**src/rtl/retire_pkg.sv**
```systemverilog
// Shared types and constants for the in-order retire unit and its register file.
package retire_pkg;

  localparam logic [31:0] EXC_VECTOR = 32'hBFC0_0380;

  typedef enum logic [1:0] {
    RUN     = 2'd0,
    WAIT_DS = 2'd1,
    FLUSH   = 2'd2
  } retire_state_e;

  typedef struct packed {
    logic [31:0] pc;
    logic        wen;
    logic [4:0]  dst;
    logic [31:0] data;
    logic        exc;
    logic        taken;
    logic [31:0] target;
  } retire_slot_t;

  // A consumed slot updates architectural state only if it is a clean write to a real register.
  function automatic logic slot_writes(input retire_slot_t s);
    return s.wen && !s.exc && (s.dst != 5'd0);
  endfunction

endpackage

```
**src/rtl/retire_unit_if.sv**
```systemverilog
// ROB-to-retire handshake: per-slot retire bundle plus ready/consumed-count feedback.
interface retire_unit_if #(
  parameter int ISSUE_WIDTH = 2
);
  localparam int CNT_W = $clog2(ISSUE_WIDTH + 1);

  logic [ISSUE_WIDTH-1:0]       ret_valid;
  logic [ISSUE_WIDTH-1:0][31:0] ret_pc;
  logic [ISSUE_WIDTH-1:0]       ret_wen;
  logic [ISSUE_WIDTH-1:0][4:0]  ret_dst;
  logic [ISSUE_WIDTH-1:0][31:0] ret_data;
  logic [ISSUE_WIDTH-1:0]       ret_exc;
  logic [ISSUE_WIDTH-1:0]       ret_taken;
  logic [ISSUE_WIDTH-1:0][31:0] ret_target;
  logic                         ret_ready;
  logic [CNT_W-1:0]             retired_cnt;

  modport master (
    output ret_valid, ret_pc, ret_wen, ret_dst, ret_data, ret_exc, ret_taken, ret_target,
    input  ret_ready, retired_cnt
  );

  modport slave (
    input  ret_valid, ret_pc, ret_wen, ret_dst, ret_data, ret_exc, ret_taken, ret_target,
    output ret_ready, retired_cnt
  );

endinterface

```
**src/rtl/arf_regfile.sv**
```systemverilog
// Architectural register file: 32x32, multi-port write (highest port wins), 2 async reads.
module arf_regfile #(
  parameter int NUM_WR = 2
) (
  input  logic                    clk,
  input  logic                    resetn,
  input  logic [NUM_WR-1:0]       we,
  input  logic [NUM_WR-1:0][4:0]  waddr,
  input  logic [NUM_WR-1:0][31:0] wdata,
  input  logic [1:0][4:0]         raddr,
  output logic [1:0][31:0]        rdata
);

  logic [31:0] regs [32];

  // NOTE: the storage is reset because architectural state must read 0 after reset;
  // this forces flops rather than a RAM macro, which is acceptable at 32 entries.
  always_ff @(posedge clk) begin
    if (!resetn) begin
      for (int i = 0; i < 32; i++) regs[i] <= '0;
    end else begin
      // Later non-blocking assignments win, giving the highest-numbered port priority.
      for (int p = 0; p < NUM_WR; p++) begin
        if (we[p] && (waddr[p] != 5'd0)) regs[waddr[p]] <= wdata[p];
      end
    end
  end

  always_comb begin
    for (int r = 0; r < 2; r++) begin
      rdata[r] = (raddr[r] == 5'd0) ? 32'd0 : regs[raddr[r]];
    end
  end

endmodule

```
**src/rtl/retire_unit.sv**
```systemverilog
// In-order retire stage: commits ROB slots, resolves exceptions and delayed branches, flushes.
module retire_unit
  import retire_pkg::*;
#(
  parameter int          ISSUE_WIDTH = 2,
  parameter logic [31:0] EXC_VECTOR  = retire_pkg::EXC_VECTOR
) (
  input  logic             clk,
  input  logic             resetn,
  retire_unit_if.slave     rif,
  input  logic [1:0][4:0]  rd_addr,
  output logic [1:0][31:0] rd_data,
  output logic             flush,
  output logic [31:0]      redirect_pc,
  output logic [31:0]      epc
);

  localparam int CNT_W = $clog2(ISSUE_WIDTH + 1);

  retire_state_e state_q, state_d;
  retire_slot_t  slot [ISSUE_WIDTH];

  logic [CNT_W-1:0]             slot_cnt;
  logic [ISSUE_WIDTH-1:0]       wr_en;
  logic [ISSUE_WIDTH-1:0][4:0]  wr_addr;
  logic [ISSUE_WIDTH-1:0][31:0] wr_data;
  logic        epc_set, redir_set, lat_set;
  logic [31:0] epc_nxt, redir_nxt, lat_pc_nxt, lat_tgt_nxt;
  logic [31:0] lat_pc_q, lat_tgt_q;
  logic        stop, ds_pending;
  logic [31:0] br_pc, br_tgt;

  always_comb begin
    for (int k = 0; k < ISSUE_WIDTH; k++) begin
      slot[k].pc     = rif.ret_pc[k];
      slot[k].wen    = rif.ret_wen[k];
      slot[k].dst    = rif.ret_dst[k];
      slot[k].data   = rif.ret_data[k];
      slot[k].exc    = rif.ret_exc[k];
      slot[k].taken  = rif.ret_taken[k];
      slot[k].target = rif.ret_target[k];
      wr_addr[k]     = rif.ret_dst[k];
      wr_data[k]     = rif.ret_data[k];
    end
  end

  // NOTE: state and datapath registers use non-blocking assignments so every flop
  // samples pre-edge values regardless of process ordering.
  always_ff @(posedge clk) begin
    if (!resetn) state_q <= RUN;
    else         state_q <= state_d;
  end

  // NOTE: every variable gets a default first so no path leaves one unassigned (no latches).
  always_comb begin
    state_d     = state_q;
    slot_cnt    = '0;
    wr_en       = '0;
    epc_set     = 1'b0;
    epc_nxt     = '0;
    redir_set   = 1'b0;
    redir_nxt   = '0;
    lat_set     = 1'b0;
    lat_pc_nxt  = '0;
    lat_tgt_nxt = '0;
    stop        = 1'b0;
    ds_pending  = 1'b0;
    br_pc       = '0;
    br_tgt      = '0;
    unique case (state_q)
      RUN: begin
        for (int k = 0; k < ISSUE_WIDTH; k++) begin
          if (!stop && rif.ret_valid[k]) begin
            slot_cnt = CNT_W'(k + 1);
            if (ds_pending) begin
              // Delay slot of a taken branch in the same group; it ends the group either way.
              stop      = 1'b1;
              state_d   = FLUSH;
              redir_set = 1'b1;
              if (slot[k].exc) begin
                epc_set   = 1'b1;
                epc_nxt   = br_pc;
                redir_nxt = EXC_VECTOR;
              end else begin
                wr_en[k]  = slot_writes(slot[k]);
                redir_nxt = br_tgt;
              end
            end else if (slot[k].exc) begin
              stop      = 1'b1;
              state_d   = FLUSH;
              epc_set   = 1'b1;
              epc_nxt   = slot[k].pc;
              redir_set = 1'b1;
              redir_nxt = EXC_VECTOR;
            end else begin
              wr_en[k] = slot_writes(slot[k]);
              if (slot[k].taken) begin
                ds_pending = 1'b1;
                br_pc      = slot[k].pc;
                br_tgt     = slot[k].target;
              end
            end
          end
        end
        if (ds_pending && !stop) begin
          lat_set     = 1'b1;
          lat_pc_nxt  = br_pc;
          lat_tgt_nxt = br_tgt;
          state_d     = WAIT_DS;
        end
      end
      WAIT_DS: begin
        if (rif.ret_valid[0]) begin
          slot_cnt  = CNT_W'(1);
          state_d   = FLUSH;
          redir_set = 1'b1;
          if (slot[0].exc) begin
            epc_set   = 1'b1;
            epc_nxt   = lat_pc_q;
            redir_nxt = EXC_VECTOR;
          end else begin
            wr_en[0]  = slot_writes(slot[0]);
            redir_nxt = lat_tgt_q;
          end
        end
      end
      FLUSH:   state_d = RUN;
      default: state_d = RUN;
    endcase
  end

  always_comb begin
    rif.ret_ready   = resetn && (state_q != FLUSH);
    rif.retired_cnt = rif.ret_ready ? slot_cnt : '0;
    flush           = (state_q == FLUSH);
  end

  always_ff @(posedge clk) begin
    if (!resetn) begin
      epc         <= '0;
      redirect_pc <= '0;
      lat_pc_q    <= '0;
      lat_tgt_q   <= '0;
    end else begin
      if (epc_set)   epc         <= epc_nxt;
      if (redir_set) redirect_pc <= redir_nxt;
      if (lat_set) begin
        lat_pc_q  <= lat_pc_nxt;
        lat_tgt_q <= lat_tgt_nxt;
      end
    end
  end

  arf_regfile #(.NUM_WR(ISSUE_WIDTH)) u_arf (
    .clk    (clk),
    .resetn (resetn),
    .we     (wr_en),
    .waddr  (wr_addr),
    .wdata  (wr_data),
    .raddr  (rd_addr),
    .rdata  (rd_data)
  );

endmodule

```
**src/flat_wrapper.sv**
```systemverilog
// flat-port wrapper written by rule: the top's interface ports become plain ports
module retire_unit_flat import retire_pkg::*;
#(
  parameter int          ISSUE_WIDTH = 2,
  parameter logic [31:0] EXC_VECTOR  = retire_pkg::EXC_VECTOR
)
  (clk, resetn, rd_addr, rd_data, flush, redirect_pc, epc, rif_ret_valid, rif_ret_pc, rif_ret_wen, rif_ret_dst, rif_ret_data, rif_ret_exc, rif_ret_taken, rif_ret_target, rif_ret_ready, rif_retired_cnt);
  retire_unit_if #(.ISSUE_WIDTH(ISSUE_WIDTH)) rif_i ();
  input  logic clk;
  input  logic resetn;
  input  logic [1:0][4:0] rd_addr;
  output logic [1:0][31:0] rd_data;
  output logic flush;
  output logic [31:0] redirect_pc;
  output logic [31:0] epc;
  input wire logic [$bits(rif_i.ret_valid)-1:0] rif_ret_valid;
  input wire logic [$bits(rif_i.ret_pc)-1:0] rif_ret_pc;
  input wire logic [$bits(rif_i.ret_wen)-1:0] rif_ret_wen;
  input wire logic [$bits(rif_i.ret_dst)-1:0] rif_ret_dst;
  input wire logic [$bits(rif_i.ret_data)-1:0] rif_ret_data;
  input wire logic [$bits(rif_i.ret_exc)-1:0] rif_ret_exc;
  input wire logic [$bits(rif_i.ret_taken)-1:0] rif_ret_taken;
  input wire logic [$bits(rif_i.ret_target)-1:0] rif_ret_target;
  output wire logic [$bits(rif_i.ret_ready)-1:0] rif_ret_ready;
  output wire logic [$bits(rif_i.retired_cnt)-1:0] rif_retired_cnt;
  assign rif_i.ret_valid = rif_ret_valid;
  assign rif_i.ret_pc = rif_ret_pc;
  assign rif_i.ret_wen = rif_ret_wen;
  assign rif_i.ret_dst = rif_ret_dst;
  assign rif_i.ret_data = rif_ret_data;
  assign rif_i.ret_exc = rif_ret_exc;
  assign rif_i.ret_taken = rif_ret_taken;
  assign rif_i.ret_target = rif_ret_target;
  assign rif_ret_ready = rif_i.ret_ready;
  assign rif_retired_cnt = rif_i.retired_cnt;
  retire_unit #(.ISSUE_WIDTH(ISSUE_WIDTH), .EXC_VECTOR(EXC_VECTOR)) u_core (.clk(clk), .resetn(resetn), .rif(rif_i), .rd_addr(rd_addr), .rd_data(rd_data), .flush(flush), .redirect_pc(redirect_pc), .epc(epc));
endmodule
```
**config.mk**
```make
export PLATFORM = ihp-sg13g2
export DESIGN_NAME = retire_unit_flat
export DESIGN_NICKNAME = d
export VERILOG_FILES = /design/src/rtl/retire_pkg.sv /design/src/rtl/retire_unit_if.sv /design/src/rtl/arf_regfile.sv /design/src/rtl/retire_unit.sv /design/src/flat_wrapper.sv
export SDC_FILE = /design/constraint.sdc
export NUM_CORES = 2
export LEC_CHECK = 0
export BUFFER_PORTS_ARGS = -buffer_cell sg13g2_buf_2
export CORE_MARGIN = 20
export CORE_UTILIZATION = 56
export DETAILED_ROUTE_END_ITERATION = 6
export GPL_TIMING_DRIVEN = 1
export PLACE_DENSITY = 0.78
export SLEW_MARGIN = 20
export SYNTH_ARGS = -nofsm -noshare
export SYNTH_HDL_FRONTEND = slang
export SYNTH_SLANG_ARGS = --single-unit
```
**constraint.sdc**
```tcl
create_clock -name clk -period 1.3 [get_ports clk]
set_input_delay 0.13 -clock clk [delete_from_list [all_inputs] [get_ports clk]]
set_output_delay 0.13 -clock clk [all_outputs]
set_load 0.05 [all_outputs]
```
=== Yosys cells after proc, flatten, opt, wreduce, memory -nomap -nowiden ===
Memory sizes are Yosys's and may differ from the RTL's.
Index checks and enable logic that the tools add are counted.

* Bits in registers: 130
* Memory bits (writable): 1024
* Input bits: 222
* Output and inout bits: 132
* Word-level logic and storage cells: 125
* Memories: 1

{| class="wikitable"
|+ Memory list
! name !! words !! width !! read ports !! clocked after memory_dff !! write ports !! RTL line !! text
|-
| u_core.u_arf.regs || 32 || 32 || 2 || 0 || 32 || arf_regfile.sv:14 || <nowiki>logic [31:0] regs [32];</nowiki>
|}

* Equal/unequal tests: 4
* Mux-type cells: 94
* Reductions and logical operators: 21

{| class="wikitable"
|+ Operators with widths
! operator !! number
|-
| $mux W32 || 38
|-
| $pmux W32 S2 || 2
|-
| $reduce_or A32 Y1 || 2
|-
| $mux W1 || 39
|-
| $mux W2 || 9
|-
| $logic_not A5 Y1 || 2
|-
| $mux W5 || 2
|-
| $reduce_bool A5 Y1 || 2
|-
| $logic_and A1 B1 Y1 || 9
|-
| $pmux W2 S2 || 2
|-
| $logic_not A1 Y1 || 4
|-
| $ne A2 B2 Y1 const B || 2
|-
| $pmux W1 S2 || 2
|-
| $eq A2 B1 Y1 const B || 1
|-
| $eq A2 B2 Y1 const B || 1
|-
| $logic_not A2 Y1 || 1
|-
| $reduce_or A2 Y1 || 1
|}

=== Logic depth before layout (Yosys ltp) ===
* Depth in word-level cells: 13
* Depth in mapped cells: 11
* Mapped depth without buffers: 5

=== Cells and area by module ===
From an unflattened synthesis, not the netlist that was laid out.

* Cells, all modules: 9070
* Area, all modules: 148256.1 um^2

{| class="wikitable"
|+ Modules (own cells, without submodules)
! module !! times used !! cells each !! area an instance (um^2) !! seq. area each (um^2)
|-
| arf_regfile || 1 || 8215 || 134817.9 || 48596.9
|-
| retire_unit || 1 || 855 || 13438.2 || 6368.5
|}

=== Worst setup path before layout ===
OpenSTA, ideal clock, no wires.

* Path kind: input to output
* Start: input port rd_addr[2] (netlist name)
* End: output port rd_data[15] (netlist name)
* Arrival: 1.383 ns
* Data required time: 1.170 ns
* Path slack: -0.213 ns
* Stages: 7
* Path buffers: 3
* Cell sequence: buf_4 -> buf_4 -> buf_2 -> mux4_1 -> mux2_1 -> a22oi_1 -> nand3_1

{| class="wikitable"
|+ RTL lines
! item !! RTL line !! text
|-
| start, declared || flat_wrapper.sv:11 || <nowiki>input logic [1:0][4:0] rd_addr;</nowiki>
|-
| end, declared || flat_wrapper.sv:12 || <nowiki>output logic [1:0][31:0] rd_data;</nowiki>
|}

==> results.tsv <==
metric	value	unit
status	finished, violations left	
failing checks	DRC, hold timing, fanout limit, setup timing	
vias per inst	10.0	
Sink Count	1122	
# IOs	354	
sequential power share	50.8	%
Row Count	129	
Skew-Pair Late Insertion Delay	660	ps
Slew Limit Fails	0	
Period Utilization, post-route	169	%
final worst slack	-899	ps
first-pass GRT wire length	785	mm
maximum vdd ir drop	45400	uV
Tap Cells	0	
post-route cell area	189000	sq um
dominant cell type by area after synthesis	dfrbpq_1	
area growth from synthesis to layout	38.5	%
internal power	74400	uW
Final min period	2200	ps
#FFs+latches synth	1122	
drt pass-1 iters	7	
Routed wire per std cell	68.4	microns
Iter 0 DRT Violations	21600	
Seq/Total Area, Yosys	40.3	%
DRC viols	37	
PD cells	495	nW/um^2
GRT overflow	0	
GPL Wtd Cong	0.609	
PortBufs	353	
leakage dissipation	5.80	uW
Post-Synthesis Cells	7368	
hold wc startpoint	rif_ret_data[21]	
Clock Tree Buf Depth	4	
Synth area leaders	dfrbpq_1 (40%), mux4_1 (13%), a22oi_1 (8.8%), nand3_1 (6.9%), a21oi_1 (4.8%)	
reg2reg start	u_core.state_q[1]	
max-fanout violation count	1	
initial core utilization	56.7	%
type of the worst min-delay path	input pin to flop	
RR Endpoint	u_core.u_arf.regs[12][25]	
Clk pwr share	38.6	%
Worst EP arrival	2070	ps
Psw	19200	uW
total track usage	24.8	%
Core Area	241000	sq um
hold slack final	-34.7	ps
post-synthesis cell type count	38	
Max Freq	455	MHz
CTS tree	done	
worst hold path depth	4	
fin cells	10200	
skew final	218	ps
via count	102000	
Reg2Reg Depth	9	
WL Metal2	219	mm
Die Wd	534	microns
Final Net Count	10400	
Metal4 WL	199	mm
die area	285000	sq um
Metal3 routed WL	243	mm
Commonest cells post-synth	dfrbpq_1 (1,122), a22oi_1 (1,101), nand3_1 (1,038)	
initial antenna violation count	4	
Startpoint Class	input pin	
total negative slack	-170440	ps
endpoints failing setup	1111	
post-DP HPWL	375	mm
fill count	6605	
largest net degree at the start of global routing	17	
Reg2Reg Setup Slack	-410	ps
Crit path required time	1170	ps
Synth warnings	1	
RSZ-0062 raised after global routing	yes	
most common cell in the netlist	dfrbpq_1	
H-tree level count	5	
post-synthesis instance area	136000	sq um
Slew HR	81.7	%
Crit Path Class	input pin to primary output	
dpl cells	9531	
Logic pwr share	10.6	%
post-route antenna net violation count	0	
Total Wirelength	699	mm
clk slew on worst S/H paths	30	ps
Area after DPL	164000	sq um
total CTS buffers	190	
CP max FO	8	
Die Y	534	microns
vias in the first global route	82500	
switching part of the total	20.5	%
root buf cell	buf_16	
max cap viols	0	
Hold Vio Cnt, Final	22	
Worst setup EP type	primary output	
Hold EP	u_core.u_arf.regs[21][21]	
share of cells above drive strength 1	29.5	%
top-area cell type share of the netlist area	40.3	%
syn_area_per_cell	18.5	sq um
Post-synth top flop	dfrbpq_1	
Slew @ Worst Pin	458	ps
## how the worst max path moves through the flow
stage,start,slack [ps],to,cells after the start
finish,rd_addr[0],-900,rd_data[7],10
global placement,rd_addr[0],-600,rd_data[14],10
detailed placement,rd_addr[0],-610,rd_data[14],10
global route,u_core.u_arf.regs[10][21],-950,rd_data[53],6
CTS,u_core.u_arf.regs[26][14],-730,rd_data[14],7
floorplan,rd_addr[0],-40,rd_data[14],7
## worst max-delay path, cell delays in order
cell	delay (ps)
buf_4	130
buf_2	210
buf_8	150
buf_4	150
mux2_1	180
nor3_1	280
nor2_1	210
a22oi_1	200
o21ai_1	210
buf_4	160
## routing by layer
| layer | part of all wire (%) | GRT usage [%] |
|---|---|---|
| Metal5 | 5.5 | 1.20 |
| Metal2 | 31 | 52.2 |
| Metal4 | 28 | 12.2 |
| Metal3 | 35 | 36.0 |
## sequential cells by signal, summed over array words and instances (netlist names)
signal and cells:
u_core.lat_pc_q 32, u_core.state_q 2, u_core.u_arf.regs 992, u_core.lat_tgt_q 32
u_core.redirect_pc 32, u_core.epc 32
## kinds of logic after synthesis
| logic type | after synthesis | synth area share (%) |
|---|---|---|
| compound gates | 2463 | 20.1 |
| flops | 1122 | 40.3 |
| buf+inv | 1359 | 12.5 |
| other cells | 1 | 0.00532 |
| mux | 635 | 15.3 |
| simple gates | 1788 | 11.8 |
## layout make-up
cell class	count	area [sq um]	share of cell area, %
inverter	50	278	0.147
antenna	2	10.9	0.00576
timing repair buffer	2834	50100	26.5
sequential	1122	55600	29.4
multi-input combinational	4886	65600	34.7
clock buffer	204	9250	4.90
tie	1122	8140	4.31
## cells in the final DEF (no fill, tap or decap), drive strengths merged
cell type	instances
nor4	3
a22oi	1101
dfrbpq	1122
and2	299
nor2b	22
mux4	468
nor3	94
dlygate4sd3	165
and4	1
o21ai	62
tiehi	1122
or3	2
buf	2873
inv	50
a221oi	202
nand4	2
nand3	1038
nand2	98
nand2b	51
or2	3
nor2	151
antennanp	2
a21oi	1083
mux2	167
a21o	15
nand3b	2
and3	22
## power by group through the flow
stage | combinational [uW] | sequential, uW | clock [uW]
after floorplan | 4860 | 48000 | 0
after detailed placement | 7870 | 47900 | 0
after global routing | 9850 | 47600 | 36500
after global placement | 7720 | 47800 | 0
after CTS | 8490 | 47500 | 34200
final | 9930 | 47600 | 36100
## repair_timing
action	4_1_cts	5_1_grt
resized for setup	787	516
pin swaps	299	351
endpoints found under the hold margin	306	4
setup endpoints to repair	1045	1155
hold buffers	163	2
setup buffers	165	173
## per-stage QoR
stage	total power, uW	setup WS, ps	hold WS [ps]	utilization [%]
floorplan	52900	-41.8	237	-
global placement	55600	-603	290	68.2
detailed placement	55700	-611	301	68.2
CTS	90200	-732	8.55	76.2
global route	94000	-948	-285	78.5
finish	93600	-899	-34.7	78.5
Note: power is estimated with default switching activity, not from simulation.
